File: src/rtl/magnitude_comparator_seq.sv
// Multi-cycle magnitude comparator: operands are captured on start and
// compared MSB-first, CHUNK bits per clock, stopping at the first chunk
// that differs. Signed operands are turned into offset-binary at capture
// (MSB inverted) so the chunk walk is always an unsigned compare.
module magnitude_comparator_seq #(
  parameter int WIDTH = 8,
  parameter int CHUNK = 2
) (
  input  logic             clk,
  input  logic             rst,
  input  logic             start,
  input  logic [WIDTH-1:0] a,
  input  logic [WIDTH-1:0] b,
  input  logic             is_signed,
  output logic             busy,
  output logic             done,
  output logic             a_gt_b,
  output logic             a_lt_b,
  output logic             a_eq_b
);

  localparam int N    = WIDTH / CHUNK;
  localparam int IDXW = (N > 1) ? $clog2(N) : 1;

  typedef enum logic {
    IDLE,
    CMP
  } state_t;

  state_t           state_q, state_d;
  logic [IDXW-1:0]  idx_q, idx_d;
  logic [WIDTH-1:0] a_r_q, a_r_d;
  logic [WIDTH-1:0] b_r_q, b_r_d;
  logic             done_q, done_d;
  logic             gt_q, gt_d;
  logic             lt_q, lt_d;
  logic             eq_q, eq_d;
  logic [CHUNK-1:0] a_chunk, b_chunk;

  // Select chunk idx (counted from the MSB end) of both latched operands.
  always_comb begin
    a_chunk = '0;
    b_chunk = '0;
    for (int unsigned i = 0; i < N; i++) begin
      if (idx_q == IDXW'(i)) begin
        a_chunk = a_r_q[WIDTH-1-i*CHUNK -: CHUNK];
        b_chunk = b_r_q[WIDTH-1-i*CHUNK -: CHUNK];
      end
    end
  end

  // Next-state logic: capture in IDLE, walk chunks in CMP, decide on first difference.
  always_comb begin
    state_d = state_q;
    idx_d   = idx_q;
    a_r_d   = a_r_q;
    b_r_d   = b_r_q;
    done_d  = 1'b0;
    gt_d    = gt_q;
    lt_d    = lt_q;
    eq_d    = eq_q;
    case (state_q)
      IDLE: begin
        if (start) begin
          a_r_d = a;
          b_r_d = b;
          if (is_signed) begin
            a_r_d[WIDTH-1] = ~a[WIDTH-1];
            b_r_d[WIDTH-1] = ~b[WIDTH-1];
          end
          idx_d   = '0;
          state_d = CMP;
        end
      end
      CMP: begin
        if (a_chunk != b_chunk) begin
          gt_d    = (a_chunk > b_chunk);
          lt_d    = (a_chunk < b_chunk);
          eq_d    = 1'b0;
          done_d  = 1'b1;
          state_d = IDLE;
        end else if (idx_q == IDXW'(N - 1)) begin
          gt_d    = 1'b0;
          lt_d    = 1'b0;
          eq_d    = 1'b1;
          done_d  = 1'b1;
          state_d = IDLE;
        end else begin
          idx_d = idx_q + IDXW'(1);
        end
      end
      default: state_d = IDLE;
    endcase
  end

  // State and result registers with synchronous active-high reset.
  always_ff @(posedge clk) begin
    if (rst) begin
      state_q <= IDLE;
      idx_q   <= '0;
      a_r_q   <= '0;
      b_r_q   <= '0;
      done_q  <= 1'b0;
      gt_q    <= 1'b0;
      lt_q    <= 1'b0;
      eq_q    <= 1'b0;
    end else begin
      state_q <= state_d;
      idx_q   <= idx_d;
      a_r_q   <= a_r_d;
      b_r_q   <= b_r_d;
      done_q  <= done_d;
      gt_q    <= gt_d;
      lt_q    <= lt_d;
      eq_q    <= eq_d;
    end
  end

  assign busy   = (state_q == CMP);
  assign done   = done_q;
  assign a_gt_b = gt_q;
  assign a_lt_b = lt_q;
  assign a_eq_b = eq_q;

endmodule

File: config.mk
export PLATFORM = asap7
export DESIGN_NAME = magnitude_comparator_seq
export DESIGN_NICKNAME = d
export VERILOG_FILES = /design/src/rtl/magnitude_comparator_seq.sv
export SDC_FILE = /design/constraint.sdc
export NUM_CORES = 1
export LEC_CHECK = 0
export BUFFER_PORTS_ARGS = -buffer_cell BUFx2_ASAP7_75t_R
export CAP_MARGIN = 20
export CORE_MARGIN = 1
export CORE_UTILIZATION = 40
export CORNER = BC
export DETAILED_ROUTE_END_ITERATION = 12
export GPL_ROUTABILITY_DRIVEN = 0
export PLACE_DENSITY = 0.62
export SETUP_SLACK_MARGIN = 30.0
export SLEW_MARGIN = 10
export SYNTH_ARGS = -nofsm -noshare
export SYNTH_HDL_FRONTEND = slang
export SYNTH_SLANG_ARGS = --single-unit
File: constraint.sdc
# times in ps, capacitances in fF
create_clock -name clk -period 540 [get_ports clk]
set_input_delay 54 -clock clk [delete_from_list [all_inputs] [get_ports clk]]
set_output_delay 54 -clock clk [all_outputs]
set_load 5 [all_outputs]
==> impl_metrics.env, run 1 <==
export IMPL_grt_max_degree=33
export IMPL_drive_above_1_share_pct=50.3
export IMPL_dp_cells=187
export IMPL_finalNetCount=166
export IMPL_min_from="rst"
export IMPL_fin_tns_setup_ps=0
export IMPL_rsz0062_at_grt="no"
export IMPL_grt_use_m3_pct=9.62
export IMPL_r2r_end="idx_q[1]"
export IMPL_critPathLaunch="idx_q[0]"
export IMPL_io_pins=25
export IMPL_instances_no_fill=191
export IMPL_arrival_ps=291
export IMPL_io_buffers=24
export IMPL_clock_fmax_mhz=3840
export IMPL_ctsHoldBuffers=0
export IMPL_use_m2_pct=11.1
export IMPL_clk_pin_slew_ps=30
export IMPL_finalCritPeriodShare_pct=48.2
export IMPL_crit_required_ps=570
export IMPL_yosysWarnings=1
export IMPL_worst_hold_path_type="in2reg"
export IMPL_num_antenna_cells=0
export IMPL_p_leak_nw=11.9
export IMPL_fill_cells=221
export IMPL_grt_pass1_wl_um=463
export IMPL_h_tree_depth=1
export IMPL_path_class="reg2reg"
export IMPL_synthCells=125
export IMPL_start_util_pct=42.2
export IMPL_vias=1072
export IMPL_cts_root_buf="BUFx2"
export IMPL_slowest_delay_ps=70
export IMPL_cts_tree="built"
export IMPL_final_hold_viol_count=0
export IMPL_slew_viol_final=0
export IMPL_r2r_cells=6
export IMPL_drt_wl_total_um=268
export IMPL_relSlewSlack_pct=39.8
export IMPL_setup_viol=0
export IMPL_grt_pass1_vias=1089
export IMPL_syn_num_nets=145
export IMPL_synth_area_sq_um=16.9
export IMPL_path_cells="INVx1 > AO211x2 > AOI211x1 > OR5x1 > NOR2x1 > AO32x2"
export IMPL_timing_rr_start="idx_q[0]"
export IMPL_cts_setup_buffers=0
export IMPL_multi_input_area_sq_um=8.85
export IMPL_first_pass_iters=2
export IMPL_synth_avg_cell_area_sq_um=0.135
export IMPL_final_common_cell="BUFx2"
export IMPL_drc=0
export IMPL_drt_initial_drc_count=1
export IMPL_detail_route_antenna_nets=0
export IMPL_die_area_sq_um=72.1
export IMPL_cts_num_sinks=23
export IMPL_crit_slowest_cell="DFFHQNx1"
export IMPL_power_density_nw_per_um2=8330
export IMPL_ys_ff_latch=23
export IMPL_yosysSeqAreaShare_pct=39.8
export IMPL_cts_buffers=3
export IMPL_synthDistinctLibCells=22
export IMPL_cts_resized=0
export IMPL_peakVddDrop_uv=1880
export IMPL_vias_per_cell=5.61
export IMPL_maxCapViolations=0
export IMPL_r2r_slack_ps=280
export IMPL_top_usage_layer="M2"
export IMPL_startpoint_type="flop"
export IMPL_grt_use_m4_pct=1.85
export IMPL_status="completed"
export IMPL_grt_overflow=0
export IMPL_path_max_fanout=15
export IMPL_layout_common_cells="27 x BUFx2, 23 x DFFHQNx1, 22 x OA211x2"
export IMPL_grt_use_total_pct=5.08
export IMPL_worst_slew_pin_transition_ps=193
export IMPL_skew_ps=3.36
export IMPL_endpoint="idx_q[1]"
export IMPL_place_hpwl_um=202
export IMPL_chipWidth_um=8.49
export IMPL_ff_latch_area_sq_um=6.71
export IMPL_core_area_sq_um=39.9
export IMPL_worstSetupEndpointType="flop"
export IMPL_clock_latency_ps=36
export IMPL_finalCriticalPeriod_ps=260
export IMPL_wl_per_cell_um=1.40
export IMPL_fp_dieH_um=8.49
export IMPL_clockBufferDepth=2
export IMPL_area_growth_pct=17.0
export IMPL_rows=23
## Yosys cell counts
master	instances	area [sq um]
AND4x1	1	0.102
OR5x1	1	0.117
DFFHQNx1	23	6.71
BUFx3	2	0.175
AO32x2	1	0.131
AND3x1	3	0.262
OA21x2	3	0.306
AO21x1	3	0.262
AOI211x1	3	0.525
AND2x2	6	0.525
MAJx2	1	0.131
NOR2x1	4	0.350
OR2x2	5	0.437
XOR2x2	2	0.321
AOI21x1	1	0.117
BUFx6f	1	0.146
AO21x2	1	0.102
NAND2x1	19	1.66
AO211x2	4	0.933
INVx1	14	0.612
OA211x2	22	2.57
BUFx2	5	0.365
## logic make-up (layout without fill, tap and decap cells)
| kind of cell | Yosys count | count (layout) | synth area share [%] |
|---|---|---|---|
| XOR/XNOR | 2 | 2 | 1.90 |
| AND/OR/NAND/NOR | 39 | 39 | 20.5 |
| adder cells (fa/ha/maj) | 1 | 1 | 0.779 |
| buffers and inverters | 22 | 42 | 7.70 |
| flip-flops | 23 | 23 | 39.8 |
| AO/OA/AOI/OAI | 38 | 38 | 29.3 |
## metrics by stage
stage          util, %  setup slack (ps)  power, W  hold slack, ps  area, sq um
6_report          49.4               280  0.000164            34.0         19.7
5_1_grt           49.4               271  0.000169            33.4         19.7
4_1_cts           49.4               280  0.000165            33.4         19.7
3_5_place_dp      48.3               278  0.000126            49.3         19.3
3_3_place_gp      48.3               284  0.000126            49.5         19.3
2_1_floorplan        -               319  0.000122            47.7         16.9
## worst min path at each step
stage	cells after the start	endpoint	slack (ps)
floorplan	2	a_lt_b	48
global placement	2	a_gt_b	50
detailed placement	2	a_lt_b	49
CTS	3	a_lt_b	33
global route	2	b_r_q[4]	33
finish	3	a_lt_b	34
## report_power, final
part	total, W	leakage, nW	switching [W]	internal (W)
registers	0.0000775	3.72	0.00000555	0.0000720
clock network	0.0000406	0.359	0.0000204	0.0000202
logic	0.0000462	7.78	0.0000221	0.0000241
## flip-flops by register name (all words and copies together), names as in the netlist
signal / flops
busy: 1
a_eq_b: 1
a_lt_b: 1
done: 1
b_r_q: 8
a_r_q: 8
idx_q: 2
a_gt_b: 1
## worst max-delay path: cells and delay by family (launching register included)
family / cells / cell delay, ps
compound gates: 3 / 77
buf+inv: 1 / 34
flops: 1 / 70
simple gates: 2 / 70
## layout make-up
type | instances | share of cell area, %
multi-input cells | 80 | 44.9
flip-flops and latches | 23 | 34.0
clock buffers | 4 | 2.29
repair buffers | 24 | 8.88
inverters | 14 | 3.11
well taps | 46 | 6.80
## layer usage
metal / routed length [um] / share of wire (%)
M7: 0 / 0
M6: 0 / 0
M5: 15 / 5.6
M4: 20 / 7.5
M3: 118 / 44
M2: 114 / 43
Power figures use the tool's default switching activity.
==> run 2, diff against run 1 <==
Clock period 540 ps to 240 ps, I/O delays scaled along.
==> run 2 against run 1 <==
  * Critical path depth rose by 1
  * Clock skew fell by 0.71 ps
  * Sequential share of layout area fell by 0.64 points
  * Final area rose by 2.1%
  * Critical endpoint unchanged
  * Largest cell class unchanged
  * Highest routed layer unchanged
==> impl_metrics.env, run 2 (synthesis results as in run 1) <==
export IMPL_chipWidth_um=8.49
export IMPL_arrival_ps=251
export IMPL_rows=23
export IMPL_utilization_pct=50.5
export IMPL_grt_use_total_pct=5.21
export IMPL_final_hold_viol_count=0
export IMPL_relSlewSlack_pct=67.6
export IMPL_power_density_nw_per_um2=17400
export IMPL_highest_layer="M5"
export IMPL_status="completed"
export IMPL_clock_latency_ps=36
export IMPL_detail_route_antenna_nets=0
export IMPL_h_tree_depth=1
export IMPL_vias_per_cell=5.81
export IMPL_die_area_sq_um=72.1
export IMPL_finalCritPeriodShare_pct=92.7
export IMPL_crit_slowest_cell="DFFHQNx2"
export IMPL_cts_tree="built"
export IMPL_p_leak_nw=12.6
export IMPL_slowest_delay_ps=51
export IMPL_worst_slew_pin_transition_ps=104
export IMPL_fp_dieH_um=8.49
export IMPL_wl_m2_um=108
export IMPL_finalNetCount=171
export IMPL_finalCriticalPeriod_ps=223
export IMPL_cts_root_buf="BUFx2"
export IMPL_drc=0
export IMPL_final_common_cell="BUFx2"
export IMPL_skew_ps=2.65
export IMPL_startpoint_type="flop"
export IMPL_start_util_pct=42.2
export IMPL_top_regs="a_r_q: 8 flops, b_r_q: 8 flops, idx_q: 2 flops"
export IMPL_drive_above_1_share_pct=54.0
export IMPL_cts_buffers=3
export IMPL_path_cells="BUFx3 > AND2x2 > AO211x2 > OA211x2 > OR5x2 > NOR2x2 > AO32x2"
export IMPL_routed_wl_m3_um=133
export IMPL_slew_viol_final=0
export IMPL_cts_num_sinks=23
export IMPL_io_buffers=24
export IMPL_clk_pin_slew_ps=28
export IMPL_grt_overflow=0
export IMPL_first_pass_iters=2
export IMPL_peakVddDrop_uv=4510
export IMPL_worst_hold_path_type="in2reg"
export IMPL_wl_m4_um=18
export IMPL_path_max_fanout=8
export IMPL_rsz0062_at_grt="yes"
export IMPL_instances_no_fill=196
export IMPL_fin_tns_setup_ps=0
export IMPL_place_hpwl_um=210
export IMPL_maxCapViolations=0
export IMPL_worstSetupEndpointType="flop"
export IMPL_clockBufferDepth=2
export IMPL_holdWs_ps=5.61
export IMPL_area_growth_pct=19.5
export IMPL_num_antenna_cells=0
export IMPL_grt_pass1_vias=1155
export IMPL_grt_max_degree=25
export IMPL_vias=1139
export IMPL_ctsHoldBuffers=0
export IMPL_crit_required_ps=268
export IMPL_layout_common_cells="28 x BUFx2, 22 x OA211x2, 22 x DFFHQNx1"
export IMPL_drt_initial_drc_count=4
export IMPL_path_class="reg2reg"
export IMPL_grt_pass1_wl_um=469
export IMPL_wl_per_cell_um=1.40
export IMPL_dp_cells=191
export IMPL_core_area_sq_um=39.9
export IMPL_drt_wl_total_um=274
export IMPL_io_pins=25
export IMPL_clock_fmax_mhz=4490
export IMPL_setup_viol=0
run 2: timing repair:
action / CTS / global route
setup endpoints to repair: 5 / 5
gates cloned: 0 / 0
setup buffers: 1 / 0
pin swaps: 0 / 0
gates resized for setup: 2 / 0
run 2: stage by stage:
stage | setup slack (ps) | power, W | area (sq um)
2_1_floorplan | 21.7 | 0.000275 | 16.9
3_3_place_gp | 10.5 | 0.000286 | 19.7
6_report | 17.5 | 0.000350 | 20.1
4_1_cts | 17.2 | 0.000352 | 20.1
5_1_grt | 10.4 | 0.000362 | 20.1
3_5_place_dp | 7.19 | 0.000287 | 19.7
run 2: worst max-delay path, delay by kind of cell, from the launching register on:
kind | cells | cell delay [ps]
buffers and inverters | 1 | 22
AO/OA/AOI/OAI | 3 | 69
flip-flops | 1 | 51
AND/OR/NAND/NOR | 3 | 72
run 2: area by class of cell:
cell class | count | area [sq um]
Tap cell | 46 | 1.34
Timing Repair Buffer | 29 | 2.25
Fill cell | 219 | 19.8
Clock buffer | 4 | 0.292
Inverter | 14 | 0.612
Multi-Input combinational cell | 80 | 8.92
Sequential cell | 23 | 6.72
run 2: final timing paths:
path | from | slack, ps | cells after the start | end
setup / recovery | idx_q[0] | 17 | 7 | idx_q[1]
hold / removal | a[5] | 6 | 2 | a_r_q[5]
setup reg to reg | idx_q[0] | 17 | 7 | idx_q[1]
hold reg to reg | a_gt_b | 50 | 2 | a_gt_b
run 2: per-layer routing:
| metal | vias up | track usage, % |
|---|---|---|
| M3 | 39 | 10.5 |
| M5 | 0 | 2.13 |
| M4 | 14 | 2.08 |
| M6 | 0 | 0 |
| M2 | 606 | 10.7 |
| M7 | - | 0 |
| M1 | 480 | - |
run 2: power breakdown:
| group | total [W] | internal [W] | leakage (nW) | switching, W |
|---|---|---|---|---|
| sequential | 0.000173 | 0.000162 | 3.76 | 0.0000106 |
| combinational | 0.000111 | 0.0000571 | 8.63 | 0.0000541 |
| clock | 0.0000659 | 0.0000224 | 0.174 | 0.0000436 |
==> run 3, diff against run 2 <==
Settings changed: ABC_AREA set to 1, CELL_PAD_IN_SITES_DETAIL_PLACEMENT set to 1, CELL_PAD_IN_SITES_GLOBAL_PLACEMENT set to 2, CORE_UTILIZATION 40 to 37, PLACE_DENSITY 0.62 to 0.81.
==> run 3 against run 2 <==
  * Clock skew is 0.53 ps higher
  * Final area rose by 13%
  * Power rose by 6.0%
  * Via count up 9.7%
  * Setup slack improved by 20 ps
  * Die area is 17% higher
  * Fmax increased by 9.7%
  * Routed wire length rose by 21%
  * Sequential cell count did not move
  * Largest cell class unchanged
==> impl_metrics.env, run 3 <==
export IMPL_grt_max_degree=29
export IMPL_crit_required_ps=266
export IMPL_finalCritPeriodShare_pct=84.5
export IMPL_min_from="b[3]"
export IMPL_path_cells="BUFx6f > INVx11 > NAND2x2 > OAI21x1 > OAI21x1 > XOR2x1 > OAI21x1 > OR2x2 > AOI21x1"
export IMPL_chipWidth_um=9.18
export IMPL_fin_tns_setup_ps=0
export IMPL_fp_dieH_um=9.18
export IMPL_finalCriticalPeriod_ps=203
export IMPL_drc=0
export IMPL_relSlewSlack_pct=72.7
export IMPL_crit_slowest_cell="DFFHQNx1"
export IMPL_h_tree_depth=1
export IMPL_ys_top_cells_by_count="23 x DFFHQNx1, 19 x NAND2x1, 14 x INVx1"
export IMPL_vias=1249
export IMPL_yosysSeqAreaShare_pct=35.1
export IMPL_startpoint_type="flop"
export IMPL_status="completed"
export IMPL_async_flop_share_pct=0
export IMPL_instances_no_fill=224
export IMPL_detail_route_antenna_nets=0
export IMPL_design_area_sq_um=22.8
export IMPL_io_buffers=24
export IMPL_vias_per_cell=5.58
export IMPL_synth_comb_area_leader="simple AND/OR/NAND/NOR gates"
export IMPL_layout_common_cells="32 x BUFx2, 23 x DFFHQNx1, 19 x NAND2x1"
export IMPL_rsz0062_at_grt="yes"
export IMPL_maxCapViolations=0
export IMPL_hold_end="b_r_q[3]"
export IMPL_drt_wl_total_um=332
export IMPL_cts_num_sinks=23
export IMPL_crit_top_cell="OAI21x1"
export IMPL_synth_top_area_share_pct=35.1
export IMPL_synthXorXnorAreaFrac_pct=5.11
export IMPL_clk_pin_slew_ps=30
export IMPL_peakVddDrop_uv=2750
export IMPL_num_antenna_cells=0
export IMPL_worst_slew_pin_transition_ps=87.2
export IMPL_grt_pass1_vias=1345
export IMPL_top_regs="a_r_q: 8 flops, b_r_q: 8 flops, idx_q: 2 flops"
export IMPL_drt_initial_drc_count=17
export IMPL_synthDistinctLibCells=23
export IMPL_r2r_slack_ps=37
export IMPL_placed_cell_area_sq_um=21.8
export IMPL_synth_compound_area_share_pct=23.9
export IMPL_core_area_sq_um=50.0
export IMPL_drive_above_1_share_pct=41.9
export IMPL_syn_num_nets=159
export IMPL_synth_avg_cell_area_sq_um=0.137
export IMPL_grt_pass1_wl_um=568
export IMPL_clockBufferDepth=2
export IMPL_slowest_delay_ps=46
export IMPL_path_max_fanout=7
export IMPL_grt_use_total_pct=5.20
export IMPL_yosys_area_share_simple_pct=25.8
export IMPL_synth_area_sq_um=19.1
export IMPL_final_common_cell="BUFx2"
export IMPL_p_leak_nw=13.9
export IMPL_cts_buffers=3
export IMPL_wl_per_cell_um=1.48
export IMPL_grt_overflow=0
export IMPL_min_path_cells=2
export IMPL_skew_ps=3.18
export IMPL_multi_input_area_sq_um=10.5
export IMPL_synth_adder_area_share_pct=0
export IMPL_timing_rr_start="idx_q[0]"
export IMPL_place_hpwl_um=260
export IMPL_dp_cells=211
export IMPL_rows=26
export IMPL_synthFlopType="DFFHQNx1"
export IMPL_worstSetupEndpointType="flop"
export IMPL_ff_latch_area_sq_um=6.71
export IMPL_first_pass_iters=2
export IMPL_path_class="reg2reg"
export IMPL_total_power_w=0.000371
export IMPL_synth_area_leaders="DFFHQNx1 35%, NAND2x1 8.7%, OA211x2 6.7%, OAI21x1 6.7%, NOR3x1 5.9%"
export IMPL_cts_tree="built"
export IMPL_area_growth_pct=19.6
export IMPL_r2r_end="a_gt_b"
export IMPL_die_area_sq_um=84.3
export IMPL_final_hold_viol_count=0
export IMPL_fill_cells=337
export IMPL_start_util_pct=38.2
export IMPL_yosysTopAreaCell="DFFHQNx1"
export IMPL_clock_latency_ps=36
export IMPL_r2r_cells=9
export IMPL_setup_viol=0
export IMPL_worst_hold_path_type="in2reg"
export IMPL_ys_ff_latch=23
export IMPL_synthCells=139
export IMPL_io_pins=25
export IMPL_slew_viol_final=0
export IMPL_yosysMostFrequentCell="DFFHQNx1"
export IMPL_finalNetCount=193
export IMPL_power_density_nw_per_um2=16200
export IMPL_yosysWarnings=1
export IMPL_arrival_ps=229
export IMPL_cts_root_buf="BUFx2"
export IMPL_clock_fmax_mhz=4930
## run 3: routing by layer
layer	global-route usage [%]	routed length [um]
M5	2.30	16
M2	10.4	125
M7	0	0
M6	0	0
M4	1.72	17
M3	10.8	172
## run 3: logic make-up after synthesis
kind of cell	after synthesis
AO/OA/AOI/OAI	40
flip-flops	23
buffers and inverters	24
XOR/XNOR	6
AND/OR/NAND/NOR	46
## run 3: where the power goes
part	switching (W)	internal [W]	total, W
registers	0.0000106	0.000162	0.000173
logic	0.0000713	0.0000591	0.000130
clock network	0.0000450	0.0000224	0.0000674
total	0.000127	0.000244	0.000371
## run 3: cell type report
class / instances / area share, %
well taps: 52 / 6.64
multi-input cells: 92 / 45.8
repair buffers: 36 / 12.4
clock buffers: 4 / 1.28
flip-flops and latches: 23 / 29.4
inverters: 17 / 4.53
## run 3: worst max-delay path, delay by kind of cell, from the launching register on
| family | cells | cell delay [ps] |
|---|---|---|
| and+or+nand+nor | 2 | 37 |
| buffers and inverters | 2 | 29 |
| AOI/OAI and AO/OA | 4 | 54 |
| DFF | 1 | 46 |
| xor gates and xnor gates | 1 | 24 |
## run 3: through the flow
| step | util (%) | worst slack, ps | hold WS [ps] |
|---|---|---|---|
| after global routing | 45.7 | 28.1 | 3.04 |
| after CTS | 44.9 | 30.5 | 4.37 |
| after detailed placement | 43.6 | 26.7 | 38.3 |
| final | 45.7 | 37.1 | 5.06 |
| after global placement | 43.6 | 31.5 | 37.9 |
| after floorplan | - | 45.7 | 26.7 |
## run 3: how the worst max path moves through the flow
stage | to | depth (start not counted) | start | slack, ps
after floorplan | a_gt_b | 10 | idx_q[0] | 46
after global placement | a_gt_b | 10 | idx_q[0] | 31
after CTS | a_gt_b | 9 | idx_q[1] | 31
after global routing | a_gt_b | 9 | idx_q[0] | 28
after detailed placement | a_gt_b | 10 | idx_q[0] | 27
final | a_gt_b | 9 | idx_q[0] | 37
## run 3: repair_timing
item | 4_1_cts | 5_1_grt
gates resized for setup | 0 | 2
setup buffers | 1 | 4
hold buffers | 4 | 0
hold endpoints to repair | 5 | 0
pin swaps | 0 | 4
setup endpoints to repair | 3 | 6
